## src/rtl/dtw_pkg.sv

```systemverilog
//==============================================================================
// Module  : dtw_pkg
// Purpose : Shared constants for the DTW multi-core scheduler.
// Revision: 1.0 - initial release
//==============================================================================
`default_nettype none

package dtw_pkg;

    localparam logic MODE_NORMAL   = 1'b0;
    localparam logic MODE_LOAD_REF = 1'b1;

    localparam logic [2:0] S_IDLE      = 3'd0;
    localparam logic [2:0] S_REF_START = 3'd1;
    localparam logic [2:0] S_PICK      = 3'd2;
    localparam logic [2:0] S_START     = 3'd3;
    localparam logic [2:0] S_WAIT      = 3'd4;
    localparam logic [2:0] S_STREAM    = 3'd5;

    localparam logic [0:0] C_IDLE = 1'b0;
    localparam logic [0:0] C_XFER = 1'b1;

    localparam int RES_WORDS = 3;

endpackage

`default_nettype wire

```

## src/rtl/rr_arbiter.sv

```systemverilog
//==============================================================================
// Module  : rr_arbiter
// Purpose : Round-robin search from pointer+1 with wrap; pointer loaded by owner.
// Revision: 1.0 - initial release
//==============================================================================
`default_nettype none

module rr_arbiter #(
    parameter int N     = 4,
    parameter int IDX_W = 2
) (
    input  logic             clk,
    input  logic             rst,
    input  logic [N-1:0]     req_i,
    input  logic             load_i,
    input  logic [IDX_W-1:0] load_idx_i,
    output logic             gnt_valid_o,
    output logic [IDX_W-1:0] gnt_idx_o
);

    logic [IDX_W-1:0] ptr_q;
    logic [IDX_W-1:0] cand;

    always_ff @(posedge clk) begin
        if (rst) begin
            ptr_q <= '0;
        end else if (load_i) begin
            ptr_q <= load_idx_i;
        end
    end

    // Walk offsets from farthest to nearest so the nearest requester wins.
    always_comb begin
        gnt_valid_o = 1'b0;
        gnt_idx_o   = '0;
        cand        = '0;
        for (int i = N; i >= 1; i--) begin
            cand = IDX_W'((int'(ptr_q) + i) % N);
            if (req_i[cand]) begin
                gnt_valid_o = 1'b1;
                gnt_idx_o   = cand;
            end
        end
    end

endmodule

`default_nettype wire

```

## src/rtl/dtw_multi_sched.sv

```systemverilog
//==============================================================================
// Module  : dtw_multi_sched
// Purpose : Shares one host source/sink stream pair between N_CORES DTW cores.
// Revision: 1.0 - initial release
//==============================================================================
`default_nettype none

module dtw_multi_sched
    import dtw_pkg::*;
#(
    parameter int N_CORES      = 4,
    parameter int IDX_W        = 2,
    parameter int SQG_SIZE     = 250,
    parameter int WAIT_TIMEOUT = 15
) (
    input  logic                    clk,
    input  logic                    rst,
    input  logic                    op_mode,
    input  logic                    run,
    input  logic [31:0]             ref_len,
    input  logic                    src_fifo_empty,
    output logic                    src_fifo_rden,
    input  logic [31:0]             src_fifo_data,
    output logic [N_CORES-1:0]      core_rs,
    output logic                    core_op_mode,
    input  logic [N_CORES-1:0]      core_busy,
    input  logic [N_CORES-1:0]      core_load_done,
    output logic [N_CORES-1:0]      core_fifo_wren,
    input  logic [N_CORES-1:0]      core_fifo_full,
    output logic [31:0]             core_fifo_data,
    input  logic [N_CORES-1:0]      res_fifo_empty,
    output logic [N_CORES-1:0]      res_fifo_rden,
    input  logic [32*N_CORES-1:0]   res_fifo_data,
    output logic                    sink_fifo_wren,
    input  logic                    sink_fifo_full,
    output logic [31:0]             sink_fifo_data,
    output logic                    sink_fifo_last,
    output logic                    err_timeout,
    output logic [31:0]             dbg_dispatched,
    output logic [31:0]             dbg_collected
);

    localparam int              TO_W    = $clog2(WAIT_TIMEOUT + 1);
    localparam logic [TO_W-1:0] TO_LAST = TO_W'(WAIT_TIMEOUT - 1);
    localparam logic [31:0]     QRY_LEN = 32'(SQG_SIZE + 1);
    localparam logic [1:0]      RES_LAST = 2'(RES_WORDS - 1);

    logic [2:0]         state_q, state_d;
    logic [N_CORES-1:0] target_q, target_d;
    logic               mode_q, mode_d;
    logic [31:0]        wcnt_q, wcnt_d;
    logic [TO_W-1:0]    wait_q, wait_d;
    logic               err_q, err_d;
    logic [31:0]        disp_q, disp_d;

    logic [0:0]         cstate_q, cstate_d;
    logic [IDX_W-1:0]   cgnt_q, cgnt_d;
    logic [1:0]         cwcnt_q, cwcnt_d;
    logic [31:0]        coll_q, coll_d;

    logic               pick_valid, pick_load;
    logic [IDX_W-1:0]   pick_idx;
    logic               col_valid, col_done;
    logic [IDX_W-1:0]   col_idx;

    logic [31:0]        len;
    logic               xfer;

    rr_arbiter #(.N(N_CORES), .IDX_W(IDX_W)) u_pick_arb (
        .clk         (clk),
        .rst         (rst),
        .req_i       (~core_busy),
        .load_i      (pick_load),
        .load_idx_i  (pick_idx),
        .gnt_valid_o (pick_valid),
        .gnt_idx_o   (pick_idx)
    );

    rr_arbiter #(.N(N_CORES), .IDX_W(IDX_W)) u_coll_arb (
        .clk         (clk),
        .rst         (rst),
        .req_i       (~res_fifo_empty),
        .load_i      (col_done),
        .load_idx_i  (cgnt_q),
        .gnt_valid_o (col_valid),
        .gnt_idx_o   (col_idx)
    );

    // Zero-latency pass-through: a word moves only when every target can take it.
    always_comb begin
        len  = (mode_q == MODE_LOAD_REF) ? ref_len : QRY_LEN;
        xfer = (state_q == S_STREAM) && (len != 32'd0) && !src_fifo_empty
               && ((core_fifo_full & target_q) == '0);
    end

    assign src_fifo_rden  = xfer;
    assign core_fifo_wren = xfer ? target_q : '0;
    assign core_fifo_data = src_fifo_data;
    assign core_op_mode   = mode_q;
    assign err_timeout    = err_q;
    assign dbg_dispatched = disp_q;
    assign dbg_collected  = coll_q;

    always_comb begin
        state_d   = state_q;
        target_d  = target_q;
        mode_d    = mode_q;
        wcnt_d    = wcnt_q;
        wait_d    = wait_q;
        err_d     = err_q;
        disp_d    = disp_q;
        core_rs   = '0;
        pick_load = 1'b0;
        case (state_q)
            S_IDLE: begin
                if (run && op_mode == MODE_LOAD_REF) begin
                    mode_d   = MODE_LOAD_REF;
                    target_d = '1;
                    state_d  = S_REF_START;
                end else if (run && (&core_load_done) && !src_fifo_empty) begin
                    mode_d  = MODE_NORMAL;
                    state_d = S_PICK;
                end
            end
            S_REF_START: begin
                core_rs = '1;
                wait_d  = '0;
                state_d = S_WAIT;
            end
            S_PICK: begin
                if (pick_valid) begin
                    target_d  = N_CORES'(1) << pick_idx;
                    pick_load = 1'b1;
                    state_d   = S_START;
                end
            end
            S_START: begin
                core_rs = target_q;
                wait_d  = '0;
                state_d = S_WAIT;
            end
            S_WAIT: begin
                if ((core_busy & target_q) == target_q) begin
                    wcnt_d  = '0;
                    state_d = S_STREAM;
                end else if (wait_q == TO_LAST) begin
                    err_d   = 1'b1;
                    state_d = S_IDLE;
                end else begin
                    wait_d = wait_q + 1'b1;
                end
            end
            S_STREAM: begin
                if (len == 32'd0) begin
                    state_d = S_IDLE;
                end else if (xfer) begin
                    wcnt_d = wcnt_q + 32'd1;
                    if (wcnt_q == len - 32'd1) begin
                        state_d = S_IDLE;
                        if (mode_q == MODE_NORMAL) begin
                            disp_d = disp_q + 32'd1;
                        end
                    end
                end
            end
            default: state_d = S_IDLE;
        endcase
    end

    // Collector holds its grant for a whole result so words never interleave.
    always_comb begin
        cstate_d       = cstate_q;
        cgnt_d         = cgnt_q;
        cwcnt_d        = cwcnt_q;
        coll_d         = coll_q;
        col_done       = 1'b0;
        res_fifo_rden  = '0;
        sink_fifo_wren = 1'b0;
        sink_fifo_data = '0;
        sink_fifo_last = 1'b0;
        case (cstate_q)
            C_IDLE: begin
                if (col_valid) begin
                    cgnt_d   = col_idx;
                    cwcnt_d  = '0;
                    cstate_d = C_XFER;
                end
            end
            C_XFER: begin
                sink_fifo_data = res_fifo_data[32*int'(cgnt_q) +: 32];
                sink_fifo_last = (cwcnt_q == RES_LAST);
                if (!res_fifo_empty[cgnt_q] && !sink_fifo_full) begin
                    res_fifo_rden[cgnt_q] = 1'b1;
                    sink_fifo_wren        = 1'b1;
                    if (cwcnt_q == RES_LAST) begin
                        col_done = 1'b1;
                        coll_d   = coll_q + 32'd1;
                        cstate_d = C_IDLE;
                    end else begin
                        cwcnt_d = cwcnt_q + 2'd1;
                    end
                end
            end
            default: cstate_d = C_IDLE;
        endcase
    end

    always_ff @(posedge clk) begin
        if (rst) begin
            state_q  <= S_IDLE;
            target_q <= '0;
            mode_q   <= MODE_NORMAL;
            wcnt_q   <= '0;
            wait_q   <= '0;
            err_q    <= 1'b0;
            disp_q   <= '0;
            cstate_q <= C_IDLE;
            cgnt_q   <= '0;
            cwcnt_q  <= '0;
            coll_q   <= '0;
        end else begin
            state_q  <= state_d;
            target_q <= target_d;
            mode_q   <= mode_d;
            wcnt_q   <= wcnt_d;
            wait_q   <= wait_d;
            err_q    <= err_d;
            disp_q   <= disp_d;
            cstate_q <= cstate_d;
            cgnt_q   <= cgnt_d;
            cwcnt_q  <= cwcnt_d;
            coll_q   <= coll_d;
        end
    end

endmodule

`default_nettype wire
```

## config.mk

```make
export PLATFORM = asap7
export DESIGN_NAME = dtw_multi_sched
export DESIGN_NICKNAME = d
export VERILOG_FILES = /design/src/rtl/dtw_pkg.sv /design/src/rtl/rr_arbiter.sv /design/src/rtl/dtw_multi_sched.sv
export SDC_FILE = /design/constraint.sdc
export NUM_CORES = 1
export LEC_CHECK = 0
export ABC_CLOCK_PERIOD_IN_PS = 1074
export CAP_MARGIN = 10
export CORE_MARGIN = 2
export CORE_UTILIZATION = 30
export CORNER = BC
export DETAILED_ROUTE_END_ITERATION = 16
export DONT_BUFFER_PORTS = 1
export PLACE_DENSITY = 0.45
export SYNTH_ARGS = -nofsm -noshare
export SYNTH_HDL_FRONTEND = slang
export SYNTH_SLANG_ARGS = --single-unit
```

## constraint.sdc

```tcl
# times in ps, capacitances in fF
create_clock -name clk -period 1074 [get_ports clk]
set_input_delay 214.8 -clock clk [delete_from_list [all_inputs] [get_ports clk]]
set_output_delay 214.8 -clock clk [all_outputs]
set_load 1 [all_outputs]
```

## asap7_excerpts/config.mk

```make
# From asap7/config.mk (excerpt)
# The design's config.mk overrides what is set with ?=.
export DONT_USE_CELLS          = *x1p*_ASAP7* *xp*_ASAP7*
export DONT_USE_CELLS          += SDF* ICG*
export MIN_ROUTING_LAYER       ?= M2
export MIN_CLK_ROUTING_LAYER   ?= M4
export MAX_ROUTING_LAYER       ?= M7
```

## asap7_excerpts/tech.lef

```lef
# From asap7/lef/asap7_tech_1x_201209.lef (excerpt)
LAYER M1
  TYPE ROUTING ;
  DIRECTION VERTICAL ;
  PITCH 0.036 ;
  WIDTH 0.018 ;
END M1
LAYER M2
  TYPE ROUTING ;
  DIRECTION HORIZONTAL ;
  WIDTH 0.018 ;
  PITCH 0.045 0.036 ;
END M2
LAYER M3
  TYPE ROUTING ;
  DIRECTION VERTICAL ;
  PITCH 0.036 ;
  WIDTH 0.018 ;
END M3
LAYER M4
  TYPE ROUTING ;
  DIRECTION HORIZONTAL ;
  PITCH 0.048 ;
  WIDTH 0.024 ;
END M4
LAYER M5
  TYPE ROUTING ;
  DIRECTION VERTICAL ;
  PITCH 0.048 ;
  WIDTH 0.024 ;
END M5
LAYER M6
  TYPE ROUTING ;
  DIRECTION HORIZONTAL ;
  PITCH 0.064 ;
  WIDTH 0.032 ;
END M6
LAYER M7
  TYPE ROUTING ;
  DIRECTION VERTICAL ;
  PITCH 0.064 ;
  WIDTH 0.032 ;
  TYPE ROUTING ;
  DIRECTION VERTICAL ;
END M7
# From asap7/lef/asap7sc7p5t_28_R_1x_220121a.lef (excerpt)
SITE asap7sc7p5t
  CLASS CORE ;
  SIZE 0.054 BY 0.270 ;
END asap7sc7p5t
```

## asap7_excerpts/setRC.tcl

```tcl
# From asap7/setRC.tcl (excerpt)
# Resistance in kohm and capacitance in fF, per um of wire. Final timing uses extracted values instead.
set_layer_rc -layer M2 -resistance 4.62311E-02 -capacitance 1.84542E-01
set_layer_rc -layer M3 -resistance 3.63251E-02 -capacitance 1.53955E-01
set_layer_rc -layer M4 -resistance 2.03083E-02 -capacitance 1.89434E-01
set_layer_rc -layer M5 -resistance 1.93005E-02 -capacitance 1.71593E-01
set_layer_rc -layer M6 -resistance 1.18619E-02 -capacitance 1.76146E-01
set_layer_rc -layer M7 -resistance 1.25311E-02 -capacitance 1.47030E-01
set_wire_rc -signal -resistance 3.23151E-02 -capacitance 1.73323E-01
set_wire_rc -clock -resistance 5.13971E-02 -capacitance 1.44549E-01
```

## asap7_excerpts/cells.lib

```liberty
/* Parts of the Liberty data used for synthesis and timing (excerpt, values as in the source). It
   holds, for a selection of cell families, the type with the most total area after synthesis of run
   1. Some cells of the worst setup path after synthesis of run 1 are included. Some of that path's
   arcs have their delay table, in full. Further tables are examples, with their first few index
   points only. Units and nominal conditions, the same in each file, are given once. Other cells,
   attributes and tables are omitted. */
/* asap7/lib/NLDM/asap7sc7p5t_AO_RVT_FF_nldm_211120.lib.gz */
library (asap7sc7p5t_AO_RVT_FF_nldm_211120) {
  delay_model : table_lookup;
  capacitive_load_unit (1,ff);
  leakage_power_unit : "1pW";
  time_unit : "1ps";
  voltage_unit : "1V";
  nom_temperature : 0;
  nom_voltage : 0.77;
  operating_conditions (PVT_0P77V_0C) {
    process : 1;
    temperature : 0;
    voltage : 0.77;
  }
  cell (AO21x1_ASAP7_75t_R) {
    area : 0.08748;
    leakage_power () {
      value : 82.0151;
    }
    pin (Y) {
      direction : output;
      function : "(A1 * A2) + (B)";
      max_capacitance : 46.08;
    }
    pin (A1) {
      direction : input;
      capacitance : 0.620008;
    }
    pin (A2) {
      direction : input;
      capacitance : 0.634173;
    }
    pin (B) {
      direction : input;
      capacitance : 0.634463;
    }
  }
}
/* asap7/lib/NLDM/asap7sc7p5t_INVBUF_RVT_FF_nldm_220122.lib.gz */
library (asap7sc7p5t_INVBUF_RVT_FF_nldm_211120) {
  lu_table_template (delay_template_7x7_x1) {
    variable_1 : input_net_transition;
    variable_2 : total_output_net_capacitance;
  }
  cell (BUFx2_ASAP7_75t_R) {
    area : 0.0729;
    leakage_power () {
      value : 86.9786;
    }
    pin (Y) {
      direction : output;
      function : "A";
      max_capacitance : 92.16;
    }
    pin (A) {
      direction : input;
      capacitance : 0.577042;
    }
  }
  cell (BUFx6f_ASAP7_75t_R) {
    area : 0.1458;
    pin (Y) {
      direction : output;
      function : "A";
      max_capacitance : 184.32;
      timing () {
        related_pin : "A";
        timing_sense : positive_unate;
        timing_type : combinational;
        cell_fall (delay_template_7x7_x1) {
          index_1 ("5, 10, 20, 40, 80, 160, 320");
          index_2 ("2.88, 5.76, 11.52, 23.04, 46.08, 92.16, 184.32");
          values ( \
            "11.6621, 13.293, 16.0337, 20.8956, 30.1405, 48.369, 84.7359", \
            "13.3651, 14.9841, 17.745, 22.5971, 31.841, 50.0699, 86.4332", \
            "16.4406, 18.0847, 20.795, 25.6444, 34.9128, 53.1437, 89.5148", \
            "20.8547, 22.59, 25.426, 30.38, 39.6808, 57.9089, 94.2168", \
            "27.0463, 28.9333, 31.9833, 37.1106, 46.4456, 64.7215, 101.006", \
            "35.7222, 37.8226, 41.1084, 46.4533, 55.8543, 74.0139, 110.301", \
            "48.2373, 50.5824, 54.2681, 60.1279, 69.7688, 87.9994, 124.265" \
          );
        }
      }
    }
    pin (A) {
      direction : input;
      capacitance : 1.33316;
    }
  }
}
/* asap7/lib/NLDM/asap7sc7p5t_SIMPLE_RVT_FF_nldm_211120.lib.gz */
library (asap7sc7p5t_SIMPLE_RVT_FF_nldm_250407) {
  lu_table_template (delay_template_7x7) {
    variable_1 : input_net_transition;
    variable_2 : total_output_net_capacitance;
  }
  cell (AND2x2_ASAP7_75t_R) {
    area : 0.08748;
    cell_leakage_power : 91.3895;
    leakage_power () {
      value : 91.3895;
    }
    pin (Y) {
      direction : output;
      function : "(A * B)";
      max_capacitance : 92.16;
    }
    pin (A) {
      direction : input;
      capacitance : 0.565527;
    }
    pin (B) {
      direction : input;
      capacitance : 0.577011;
    }
  }
  cell (OR3x1_ASAP7_75t_R) {
    area : 0.08748;
    pin (Y) {
      direction : output;
      function : "(A) + (B) + (C)";
      max_capacitance : 46.08;
      timing () {
        related_pin : "B";
        timing_sense : positive_unate;
        timing_type : combinational;
        cell_rise (delay_template_7x7) {
          index_1 ("5, 10, 20, 40, 80, 160, 320");
          index_2 ("0.72, 1.44, 2.88, 5.76, 11.52, 23.04, 46.08");
          values ( \
            "10.465, 12.5457, 16.4576, 24.0728, 39.1847, 69.3395, 129.615", \
            "11.9354, 14.0183, 17.9308, 25.5572, 40.6779, 70.8408, 131.114", \
            "14.0867, 16.209, 20.1569, 27.7995, 42.9295, 73.0971, 133.374", \
            "16.8454, 18.9615, 22.9153, 30.5989, 45.7668, 75.9396, 136.217", \
            "20.1797, 22.368, 26.316, 33.9728, 49.1718, 79.4249, 139.688", \
            "23.7771, 26.1307, 30.156, 37.7724, 52.9694, 83.2089, 143.625", \
            "26.5073, 29.2337, 33.5727, 41.271, 56.4909, 86.7424, 147.119" \
          );
        }
      }
    }
    pin (A) {
      direction : input;
      capacitance : 0.653695;
    }
    pin (B) {
      direction : input;
      capacitance : 0.613187;
    }
    pin (C) {
      direction : input;
      capacitance : 0.646268;
    }
  }
}
/* asap7/lib/NLDM/asap7sc7p5t_SEQ_RVT_FF_nldm_220123.lib */
library (asap7sc7p5t_SEQ_RVT_FF_nldm_220123) {
  power_lut_template (passive_power_template_7x1) {
    variable_1 : input_transition_time;
  }
  cell (DFFHQNx1_ASAP7_75t_R) {
    area : 0.2916;
    leakage_power () {
      value : 150.698;
    }
    pin (QN) {
      direction : output;
      function : "IQN";
      max_capacitance : 46.08;
    }
    pin (CLK) {
      direction : input;
      capacitance : 0.52201;
      internal_power () {
        when : "(!D * !QN)";
        fall_power (passive_power_template_7x1) {
          index_1 ("5, 10, 20");
          values ( \
            "0.729938, 0.724046, 0.718802" \
          );
        }
      }
    }
    pin (D) {
      direction : input;
      capacitance : 0.62135;
    }
    ff (IQN,IQNN) {
      clocked_on : "CLK";
      next_state : "!D";
    }
  }
}
```

# == Word-level counts from Yosys, hierarchy flattened ==
# Cells that the tools add are included.
# word_totals
out_inout_bits,145
elab_cells,180
ff_bits,118
inputBits,214
# classes
n_mux,79
n_addsub,14
bitwise_logic,8
n_eq_ne,23
magnitude_cmp,10
n_shift,2
reduce_logical,31
# op_table
cell,n
$mux 32,5
$shiftx 128x8->32,1
$add 32x1->32 const B,3
$pmux 32 s2,1
$eq 32x32->1,1
$logic_not 32->1,1
$reduce_bool 32->1,1
$sub 32x1->32 const B,1
$mux 1,31
$mux 4,7
$lt 2x3->1 const B,9
$mux 3,8
$pmux 4 s2,3
$mux 2,11
$bmux 1 s2,9
$ne 2x2->1 const B,9
$pmux 3 s5,1
$reduce_and 3->1,5
$add 2x1->2 const B,5
$reduce_and 5->1,2
$add 2x2->2 const B,4
$and 4x4->4,2
$logic_and 1x1->1,8
$not 4->4,2
24 further kinds,37

# == Depth between registers and ports, before layout ==
# Gate-level depths: netlist of run 1.
# depth
word_depth,10
mapped_depth,13
ltp_nobuf,9

# == By module ==
# A second synthesis of run 1 with hierarchy kept.
# unflattened
hier_cells,1233
area_unflattened_um2,140.216
# by_module_without_submodules
module,cells_each,n_inst,seq_area_each_um2,area_per_inst_um2
dtw_multi_sched,1189,1,33.242,135.463
rr_arbiter,22,2,0.583,2.377

# == Worst setup path after synthesis of run 1 ==
# OpenSTA, ideal clock, no wires.
# synth_path
kind,input to output
from,input port ref_len[1]
to,output port src_fifo_rden
t_arrival_ps,365.9
required_ps,859.2
path_slack_ps,493.3
n_path_buf,2
path_stages,7
path_cell_list,BUFx6f OR4x2 NOR3x1 AND4x1 OR3x1 BUFx2 INVx1
# synth_between
elab_chain_len,5
# synth_lines
item,line,source
"start, declared",dtw_multi_sched.sv:20,"input logic [31:0] ref_len,"
$mux 32,dtw_multi_sched.sv:91,len = (mode_q == MODE_LOAD_REF) ? ref_len : QRY_LEN;
$reduce_bool 32->1,dtw_multi_sched.sv:92,xfer = (state_q == S_STREAM) && (len != 32'd0) && !src_fifo_empty
$logic_and 1x1->1 (2 in a row),dtw_multi_sched.sv:92,
$logic_and 1x1->1,dtw_multi_sched.sv:93,&& ((core_fifo_full & target_q) == '0);
"end, declared",dtw_multi_sched.sv:22,"output logic src_fifo_rden,"
# No other way between the ends.

# == Final worst setup path of run 1 ==
# layout_path
from,input port ref_len[8]
to,output port src_fifo_rden
# Same word-level chain as after synthesis.

# == The excerpt's cells in the synthesized netlist of run 1 ==
# synth_cell_usage
cell,n,total_area_um2
DFFHQNx1,118,34.409
AND2x2,119,10.410
AO21x1,89,7.786
BUFx2,98,7.144
OR3x1,80,6.998
BUFx6f,4,0.583
other types (30),727,72.361
total,1235,139.691

# == Worst setup path after synthesis of run 1, arc by arc ==
# OpenSTA, ideal clock, no wires.
# synth_launch
kind,input to output
input_arrival_ps,214.8
# synth_path_arcs
cell,arc,edge_in_out,input_transition_ps,load_cap_fF,arc_delay_ps,t_out_ps
BUFx6f,A -> Y,fall -> fall,0.0,5.28,11.3,226.1
OR4x2,C -> Y,fall -> fall,7.8,5.31,39.3,265.5
NOR3x1,C -> Y,fall -> rise,22.2,2.30,16.2,281.7
AND4x1,C -> Y,rise -> rise,21.9,2.62,30.5,312.1
OR3x1,B -> Y,rise -> rise,21.6,0.58,13.9,326.0
BUFx2,A -> Y,rise -> rise,6.5,7.90,22.6,348.6
INVx1,A -> Y,rise -> fall,26.2,3.48,17.3,365.9
# synth_capture
t_arrival_ps,365.9
required_ps,859.2
path_slack_ps,493.3

==> results of run 1 <==
layer usage:
layer	GRT usage, %	routed length, um	share of wire, %
M7	0	0	0
M6	0.0559	2	0.050
M5	3.83	366	9.2
M4	3.86	425	11
M3	12.6	1720	43
M2	14.8	1480	37
critical path: cells and delay by family:
kind / cells / cell delay, ps
AND/OR/NAND/NOR: 4 / 133
buffers and inverters: 1 / 26
sequential cells by signal, indices dropped and copies added, names as in the netlist, 3 cells and up:
signal	count
dbg_collected	32
dbg_dispatched	32
state_q	3
target_q	4
wait_q	4
wcnt_q	32
path summary, 6_finish.rpt:
| check | end | slack [ps] | cells after the start | start |
|---|---|---|---|---|
| setup / recovery | src_fifo_rden | 481 | 5 | ref_len[8] |
| hold / removal | u_pick_arb.ptr_q[0]$_SDFFE_PP0P_ | 41 | 1 | u_pick_arb.ptr_q[0]$_SDFFE_PP0P_ |
| setup reg to reg | dbg_collected[31]$_SDFFE_PP0P_ | 577 | 10 | cgnt_q[1]$_SDFFE_PP0P_ |
| hold reg to reg | u_pick_arb.ptr_q[0]$_SDFFE_PP0P_ | 41 | 1 | u_pick_arb.ptr_q[0]$_SDFFE_PP0P_ |
per-stage QoR:
stage | setup slack (ps) | area (um^2)
2_1_floorplan | 493 | 140
3_3_place_gp | 481 | 137
3_5_place_dp | 480 | 137
4_1_cts | 479 | 145
5_1_grt | 462 | 145
6_report | 481 | 145
power breakdown:
part / internal, uW / switching (uW) / leakage, uW
Sequential: 170 / 3.79 / 0.0194
Clock: 194 / 99.9 / 0.00791
Combinational: 44.3 / 39.5 / 0.0687
Total: 408 / 143 / 0.0960
cells in the final DEF (no fill, tap or decap), types with 35 or more instances in the layout:
cell type  Yosys  routed
NOR2x1        35      35
OR3x1         80      80
OA211x2       47      47
AO21x1        89      89
AND2x2       119     119
INVx1        126     126
AND3x1        82      82
DFFHQNx1     118     118
XNOR2x2       44      44
OR4x1         52      52
OA21x2        43      43
OR2x2         69      69
NAND2x1       45      45
cell families after synthesis:
kind of cell	Yosys count	synth area share, %
AO/OA/AOI/OAI	270	21.4
XOR/XNOR	63	7.24
AND/OR/NAND/NOR	553	37.0
buffers and inverters	231	9.66
flip-flops	118	24.6
cell type report:
type                    instances  area share [%]
inverters                     126            3.79
well taps                     158            3.17
multi-input cells             886            63.1
flip-flops and latches        118            23.7
clock buffers                  21            4.71
repair buffers                  5           0.301
clock inverters                11            1.23
==> key figures, run 1 <==
Clocking
  • Clock Sinks: 118
  • Clock transition at the registers of the reported paths: 10 ps
  • Post-CTS setup buffers: 0
  • CTS tree: built
  • Clock insertion delay at the later pin of the skew report: 63 ps
  • Root Buffer: BUFx8
  • Inserted Clock Buffers: 17
  • Hold Buf Count CTS: 0
  • Post-CTS sizing: 0
  • Clk buf depth: 2
  • Clock H-tree levels: 4

Timing
  • Slew Limit Fails: 0
  • Ratio of final minimum period to clock period: 55.2%
  • F_max: 1690 MHz
  • Final hold vios: 0
  • Worst-margin pin slew: 224 ps
  • Max-slew headroom: 30.1%
  • WHS: 40.6 ps
  • RSZ-0062 raised after global routing: false
  • Setup Viol. Count Final: 0
  • Setup_tns: 0 ps
  • Fin Clk Skew: 6.78 ps
  • Final min period: 593 ps

Logic synthesis
  • Post-synth ARST share: 0%
  • #FFs+latches synth: 118
  • Mean Syn Cell Area: 0.113 um^2
  • Synth cell types: 36
  • Cell area after synthesis: 140 um^2
  • Most instantiated cells after synthesis: INVx1 (126), AND2x2 (119), DFFHQNx1 (118)
  • Ys Warns: 1
  • Main area contributors after synthesis: DFFHQNx1 (25%), AND2x2 (7.5%), AO21x1 (5.6%)
  • Mapped Nets: 1449
  • Ys flop type: DFFHQNx1
  • Top cell type by total area after synthesis: DFFHQNx1
  • Register area share after synthesis: 24.6%
  • Most frequent cell after synthesis: INVx1
  • Top-area cell type share of the netlist area: 24.6%
  • Cells after Synth: 1235

Routing
  • Post-route ant nets: 0
  • Pre-antenna DRT Iters: 4
  • Post-Route WL: 3990 um
  • Vias: 10600
  • DRT iter0 DRCs: 223
  • DR vias/cell: 7.99
  • Drt drc: 0
  • DR WL/cell: 3.01 um

Global routing
  • First-pass GRT wire length: 5740 um
  • GRT Total Usage: 7.08%
  • Global route total overflow: 0
  • Vias in the first global route: 9645
  • Largest net degree at the start of global routing: 68

Setup path
  • Slowest CP cell: OR5x1
  • CP endpoint kind: output pin
  • CP Data Required Time: 859 ps
  • Critical path fanouts, max: 9
  • Critical path, cell by cell: OR5x1 -> NOR3x1 -> AND4x1 -> OR3x1 -> INVx1
  • CP Launch Type: input port
  • CP arrival: 378 ps
  • Largest stage delay on the critical path: 43 ps
  • CP Class: in2out

Finish
  • Nets: 1368
  • Layout Cells excl Fill: 1325
  • Synthesis-to-layout area growth: 4.08%
  • Filler cells: 2163
  • Fraction of layout cells with a size suffix above 1: 33.4%
  • Multi-input gate area: 91.8 um^2
  • Register area: 34.4 um^2
  • Final core utilization: 31.7%
  • Diode count: 0

Placement
  • Port bufs: 0
  • Final HPWL DP: 3170 um
  • GPL Wtd Cong: 0.568
  • # placed instances: 1293

Die
  • Num ports: 359
  • Die X: 25.6 um
  • Die ar.: 654 um^2
  • Core Rows: 79
  • Core ar.: 458 um^2
  • Die H: 25.6 um
  • Initial Util: 30.5%

Power and ir drop
  • Tot Pwr: 551 uW
  • PwrDens: 3790 nW/um^2
  • Static leakage: 0.0960 uW
  • Worst VDD drop: 3.33 mV

Run
  • Max cap viols: 0

Min path
  • Hold Path Class: reg2reg

Outcome
  • Outcome: finished, final reports clean
Power figures use the tool's default switching activity.
==> inputs of run 2 (changes only) <==
- ABC_CLOCK_PERIOD_IN_PS: 1074 -> 620
- clock period: 1074 -> 620 ps (I/O delays scaled with it)
==> key figures, run 2 (synthesis gave the netlist of run 1 again) <==
Outcome
  • Outcome: finished, final reports clean

Finish
  • Nets: 1369 (+0.073%)
  • Fraction of layout cells with a size suffix above 1: 33.4% (unchanged)
  • Layout Cells excl Fill: 1325 (unchanged)
  • Diode count: 0 (unchanged)
  • Final core utilization: 31.5% (-0.20 points)
  • Most common cell after layout, fill and taps aside: INVx1
  • Synthesis-to-layout area growth: 3.41%
  • Most frequent cells in the layout: INVx1 (126), AND2x2 (119), DFFHQNx1 (118), AO21x1 (89), AND3x1 (82)

Setup path
  • Critical path fanouts, max: 37 (+28)
  • CP endpoint kind: output pin
  • CP Class: reg2out
  • CP Data Required Time: 496 ps (-363 ps)
  • Largest stage delay on the critical path: 52 ps (+8 ps)
  • CP arrival: 329 ps (-49 ps)
  • Slowest CP cell: OR5x1
  • Critical path, cell by cell: BUFx3 -> OR5x1 -> NOR3x1 -> AND4x1 -> OR3x1 -> INVx1
  • CP Launch Type: flop

Routing
  • Pre-antenna DRT Iters: 4 (unchanged)
  • Drt drc: 0 (unchanged)
  • DR WL/cell: 3.05 um (+1.2%)
  • Vias: 10600 (-0.21%)
  • DR vias/cell: 7.98 (-0.21%)
  • DRT iter0 DRCs: 275 (+23%)
  • Post-Route WL: 4040 um (+1.2%)
  • Post-route ant nets: 0 (unchanged)

Clocking
  • Post-CTS setup buffers: 0 (unchanged)
  • Clock transition at the registers of the reported paths: 9 ps (about the same)
  • Hold Buf Count CTS: 0 (unchanged)
  • Clk buf depth: 2 (unchanged)
  • Post-CTS sizing: 0 (unchanged)
  • Clock Sinks: 118 (unchanged)
  • Inserted Clock Buffers: 17 (unchanged)
  • CTS tree: built
  • Clock H-tree levels: 4 (unchanged)
  • Clock insertion delay at the later pin of the skew report: 66 ps (+3 ps)
  • Root Buffer: BUFx8

Die
  • Die X: 25.6 um (unchanged)
  • Die H: 25.6 um (unchanged)
  • Die ar.: 654 um^2 (unchanged)
  • Num ports: 359 (unchanged)
  • Core Rows: 79 (unchanged)
  • Initial Util: 30.5% (unchanged)
  • Core ar.: 458 um^2 (unchanged)

Timing
  • F_max: 2210 MHz
  • Worst-margin pin slew: 162 ps (-62.1 ps)
  • Setup_tns: 0 ps (unchanged)
  • Max-slew headroom: 49.5% (+19 points)
  • Setup Viol. Count Final: 0 (unchanged)
  • Fin Clk Skew: 11.7 ps (+4.92 ps)
  • Ratio of final minimum period to clock period: 73.1%
  • WHS: 41.1 ps (+0.491 ps)
  • Slew Limit Fails: 0 (unchanged)
  • Final worst slack: 167 ps (-314 ps)
  • Final hold vios: 0 (unchanged)
  • RSZ-0062 raised after global routing: false
  • Final min period: 453 ps

Global routing
  • First-pass GRT wire length: 5830 um (+1.4%)
  • GRT Total Usage: 7.19% (+0.11 points)
  • Vias in the first global route: 9739 (+0.97%)
  • Global route total overflow: 0 (unchanged)
  • Largest net degree at the start of global routing: 68 (unchanged)

Run
  • Max cap viols: 0 (unchanged)

Power and ir drop
  • PwrDens: 6460 nW/um^2 (+70%)
  • Static leakage: 0.0956 uW (-0.41%)
  • Worst VDD drop: 3.13 mV (-5.8%)

Placement
  • # placed instances: 1294 (+0.077%)
  • GPL Wtd Cong: 0.563 (-0.79%)
  • Final HPWL DP: 3200 um (+0.86%)
  • Setup Slack @ Placement: 141 ps (-339 ps)
  • Port bufs: 0 (unchanged)

Min path
  • Hold Path Class: reg2reg
run 2: cell count changes in the layout (fill, tap and decap cells not counted):
| cell | delta |
|---|---|
| BUFx12 | +1 |
| INVx3 | -1 |
| CKINVDCx6p67 | -1 |
| INVx6 | -5 |
| BUFx4f | +5 |
| BUFx24 | -1 |
| BUFx3 | +1 |
| CKINVDCx5p33 | -2 |
| BUFx2 | +2 |
| INVx5 | +1 |
run 2: report_power, final:
part | internal (uW) | total (uW) | switching (uW)
logic | 76.3 | 145 | 68.6
clock network | 338 | 487 | 149
registers | 294 | 300 | 5.95
run 2: worst max-delay path, delay by kind of cell (launching register included):
kind / cells / cell delay (ps)
and+or+nand+nor: 4 / 150
DFF: 1 / 37
buffers and inverters: 2 / 66
run 2: path summary, 6_finish.rpt:
check,depth (start not counted),slack [ps],to,start
worst max register to register,10,183,dbg_dispatched[20]$_SDFFE_PP0P_,core_op_mode$_SDFFE_PP0P_
worst min register to register,1,41,u_pick_arb.ptr_q[0]$_SDFFE_PP0P_,u_pick_arb.ptr_q[0]$_SDFFE_PP0P_
worst min-delay path,1,41,u_pick_arb.ptr_q[0]$_SDFFE_PP0P_,u_pick_arb.ptr_q[0]$_SDFFE_PP0P_
worst max-delay path,6,167,src_fifo_rden,core_op_mode$_SDFFE_PP0P_
run 2: area by class of cell:
class                      count  area (um^2)
fill                        2223          314
multi-input combinational    886         91.8
sequential                   118         34.4
clock buffer                  28         7.38
inverter                     126         5.51
tap                          158         4.61
timing repair buffer           6        0.525
clock inverter                 3        0.248
run 2: metal layers:
layer	GRT usage (%)	wire, um	vias up
M6	0.0559	1	2
M4	3.62	377	295
M7	0	0	-
M3	12.8	1750	549
M2	14.8	1530	5599
M1	-	-	4110
M5	4.35	383	12
run 2: through the flow:
step           cell area (um^2)  power, uW
6_report                    144        933
4_1_cts                     144        942
3_3_place_gp                137        454
3_5_place_dp                137        454
5_1_grt                     144        959
2_1_floorplan               140        451
==> inputs of run 3 (changes only) <==
- ABC_AREA: default -> 1
- ABC_CLOCK_PERIOD_IN_PS: 620 -> 400
- PLACE_DENSITY: 0.45 -> 0.47
- clock period: 620 -> 400 ps (I/O delays scaled with it)
==> key figures, run 3 <==
Clocking
  • Clock H-tree levels: 4 (unchanged)
  • Hold Buf Count CTS: 0 (unchanged)
  • Clock transition at the registers of the reported paths: 9 ps (about the same)
  • Clock Sinks: 118 (unchanged)
  • Clock insertion delay at the later pin of the skew report: 62 ps (-4 ps)
  • Clk buf depth: 2 (unchanged)
  • Root Buffer: BUFx8
  • CTS tree: built
  • Inserted Clock Buffers: 17 (unchanged)

Logic synthesis
  • Adder-cell area share of the yosys netlist: 0% (unchanged)
  • Mapped Nets: 1581 (+9.1%)
  • Cells after Synth: 1367 (+11%)
  • Post-synth ARST share: 0% (unchanged)
  • Most frequent cell after synthesis: INVx1
  • Complex-gate fraction of the synthesized area: 24.5% (+3.1 points)
  • Synth cell types: 44 (+22%)
  • Main area contributors after synthesis: DFFHQNx1 (22%), NAND2x1 (8.3%), XOR2x2 (7.8%)
  • Ys flop type: DFFHQNx1
  • Largest family of logic cells by synthesized area: simple AND/OR/NAND/NOR gates
  • Post-synthesis simple-gate area fraction: 34.7% (-2.3 points)
  • Register area share after synthesis: 22.1% (-2.6 points)
  • Xor/xnor share of the synthesized area: 8.24% (+1.0 points)
  • Cell area after synthesis: 156 um^2 (+12%)
  • Most instantiated cells after synthesis: INVx1 (189), NAND2x1 (147), DFFHQNx1 (118)
  • #FFs+latches synth: 118 (unchanged)
  • Top-area cell type share of the netlist area: 22.1% (-2.6 points)
  • Top cell type by total area after synthesis: DFFHQNx1
  • Ys Warns: 1 (unchanged)
  • Mean Syn Cell Area: 0.114 um^2 (+0.78%)

Setup path
  • CP endpoint kind: output pin
  • CP Data Required Time: 320 ps (-176 ps)
  • Critical path fanouts, max: 6 (-84%)
  • R2r setup slk: 35 ps (-148 ps)
  • CP Launch Type: flop
  • Worst Setup EP: core_fifo_wren[3]
  • Crit path from: core_op_mode$_SDFFE_PP0P_
  • FF-to-FF path depth: 16 (+6)
  • CP arrival: 299 ps (-30 ps)
  • Reg-to-reg endpoint: dbg_dispatched[30]$_SDFFE_PP0P_
  • Worst R2R Start: core_op_mode$_SDFFE_PP0P_
  • CP Class: reg2out

Finish
  • Filler cells: 2407 (+8.3%)
  • Diode count: 0 (unchanged)
  • Layout Cells excl Fill: 1520 (+15%)
  • Most common cell after layout, fill and taps aside: INVx1
  • Synthesis-to-layout area growth: 5.91%
  • Most frequent cells in the layout: INVx1 (189), NAND2x1 (146), DFFHQNx1 (118), NOR2x1 (111), AND3x1 (81)
  • Fraction of layout cells with a size suffix above 1: 24.7% (-8.8 points)
  • Register area: 34.4 um^2 (unchanged)
  • Multi-input gate area: 105 um^2 (+15%)
  • Nets: 1555 (+14%)

Global routing
  • GRT Total Usage: 6.90% (-0.28 points)
  • First-pass GRT wire length: 6160 um (+5.8%)
  • Vias in the first global route: 10600 (+8.8%)
  • Global route total overflow: 0 (unchanged)
  • Largest net degree at the start of global routing: 61 (-10%)

Power and ir drop
  • Switch Pwr: 626 uW (+180%)
  • PwrDens: 11300 nW/um^2 (+76%)
  • Clock network power share: 40.8% (-12 points)
  • Sw Share: 33.4% (+9.4 points)
  • Int Pwr: 1250 uW (+76%)
  • Comb power frac: 32.2% (+17 points)
  • Worst VDD drop: 3.48 mV (+11%)
  • Static leakage: 0.107 uW (+12%)
  • Sequential power share: 27.0% (-5.2 points)
  • Tot Pwr: 1870 uW (+100%)

Routing
  • DR vias/cell: 7.42 (-7.0%)
  • Vias: 11300 (+6.7%)
  • Post-route ant nets: 0 (unchanged)
  • Drt drc: 0 (unchanged)
  • M2 wire length: 1480 um (-3.3%)
  • M3 wire length: 1850 um (+6.0%)
  • Pre-antenna DRT Iters: 4 (unchanged)
  • DR WL/cell: 2.77 um (-9.2%)
  • Post-Route WL: 4200 um (+4.1%)
  • M4 wire length: 597 um (+58%)
  • DRT iter0 DRCs: 157 (-43%)

Timing
  • F_max: 2640 MHz
  • Worst-margin pin slew: 120 ps (-41.1 ps)
  • Max-slew headroom: 62.4% (+13 points)
  • Final min period: 379 ps
  • Fin Clk Skew: 5.93 ps (-5.77 ps)
  • Ratio of final minimum period to clock period: 94.8%
  • Slew Limit Fails: 0 (unchanged)
  • Setup Viol. Count Final: 0 (unchanged)
  • Final hold vios: 0 (unchanged)

Die
  • Num ports: 359 (unchanged)
  • Die ar.: 718 um^2 (+9.7%)
  • Die H: 26.8 um (+4.7%)
  • Core Rows: 83 (+5.1%)
  • Die X: 26.8 um (+4.7%)
  • Initial Util: 30.6% (+0.11 points)
  • Core ar.: 509 um^2 (+11%)

Min path
  • Hold Path Depth: 1 (unchanged)
  • Hold Path Class: in2reg

Placement
  • # placed instances: 1461 (+13%)
  • Port bufs: 0 (unchanged)
  • Final HPWL DP: 3370 um (+5.3%)
  • GPL Wtd Cong: 0.595 (+5.7%)

Outcome
  • Outcome: finished, final reports clean

Run
  • Max cap viols: 0 (unchanged)
==> run 3: cell count changes after synthesis, sizes merged, moves of 24 or more <==
cell   previous run  this run
AOI21            24        74
INV             126       195
OR3              80         4
OA21             43        67
OR2              69         6
NOR2             35       122
AO22              2        65
OA211            47        10
NAND3             1        35
AND2            119        65
XNOR2            45         3
OR5              28         4
XOR2             18        77
NAND2            45       155
==> run 3: worst min path at each step <==
stage	to	slack (ps)	from
6_report	dbg_dispatched[26]$_SDFFE_PP0P_	25	rst
5_1_grt	dbg_dispatched[26]$_SDFFE_PP0P_	22	rst
4_1_cts	dbg_dispatched[26]$_SDFFE_PP0P_	24	rst
3_5_place_dp	dbg_collected[27]$_SDFFE_PP0P_	40	dbg_collected[27]$_SDFFE_PP0P_
3_3_place_gp	dbg_collected[1]$_SDFFE_PP0P_	39	dbg_collected[1]$_SDFFE_PP0P_
2_1_floorplan	dbg_collected[1]$_SDFFE_PP0P_	38	dbg_collected[1]$_SDFFE_PP0P_
==> run 3: logic make-up after synthesis <==
kind of cell           Yosys count
AND/OR/NAND/NOR                543
AO/OA/AOI/OAI                  344
buffers and inverters          282
flip-flops                     118
XOR/XNOR                        80
==> run 3: area by class of cell <==
cell class / instances / area share, %
clock buffer: 25 / 4.33
clock inverter: 7 / 0.371
inverter: 195 / 5.31
multi-input combinational: 968 / 63.8
sequential: 118 / 20.8
tap: 166 / 2.93
timing repair buffer: 39 / 2.26
timing repair inverter: 2 / 0.106
==> run 3: per-stage QoR <==
| step | setup slack (ps) | setup TNS [ps] | hold WS (ps) | util [%] | area, um^2 |
|---|---|---|---|---|---|
| 2_1_floorplan | 45.2 | 0 | 38.0 | - | 156 |
| 4_1_cts | 1.63 | 0 | 24.1 | 32.0 | 163 |
| 3_5_place_dp | 21.5 | 0 | 39.7 | 30.3 | 155 |
| 5_1_grt | -0.302 | -0.543 | 22.2 | 32.4 | 165 |
| 3_3_place_gp | 25.5 | 0 | 39.2 | 30.3 | 155 |
| 6_report | 21.0 | 0 | 25.3 | 32.4 | 165 |
==> run 3: repair_timing <==
| action | in CTS | in global routing |
|---|---|---|
| setup buffers | 2 | 20 |
| endpoints found under the setup margin | 4 | 4 |
| cloned | 3 | 2 |
| pin swaps | 1 | 11 |
| resized for setup | 5 | 4 |
==> run 3: worst max-delay path: stages (launching register included) <==
cell and delay [ps]:
DFFHQNx1 44, BUFx10 26, BUFx6f 17, AOI21x1 14
NOR2x2 17, NAND2x2 18, NOR2x2 16, NAND2x2 16
INVx1 7, AO21x2 22, NOR2x2 15, AND2x2 19
==> run 3: metal layers <==
layer  global-route usage [%]  vias up  part of all wire, %
M1                          -     4473                    -
M2                       13.0     5975                   35
M3                       12.5      592                   44
M4                       5.42      219                   14
M5                       3.15       16                  6.5
M6                     0.0838        0                0.071
M7                          0        -                    0
==> run 3: power groups by stage <==
stage	Combinational, uW	Clock, uW	Sequential [uW]
finish	602	763	506
global route	633	793	508
CTS	589	777	506
detailed placement	578	0	518
global placement	577	0	518
floorplan	568	0	512
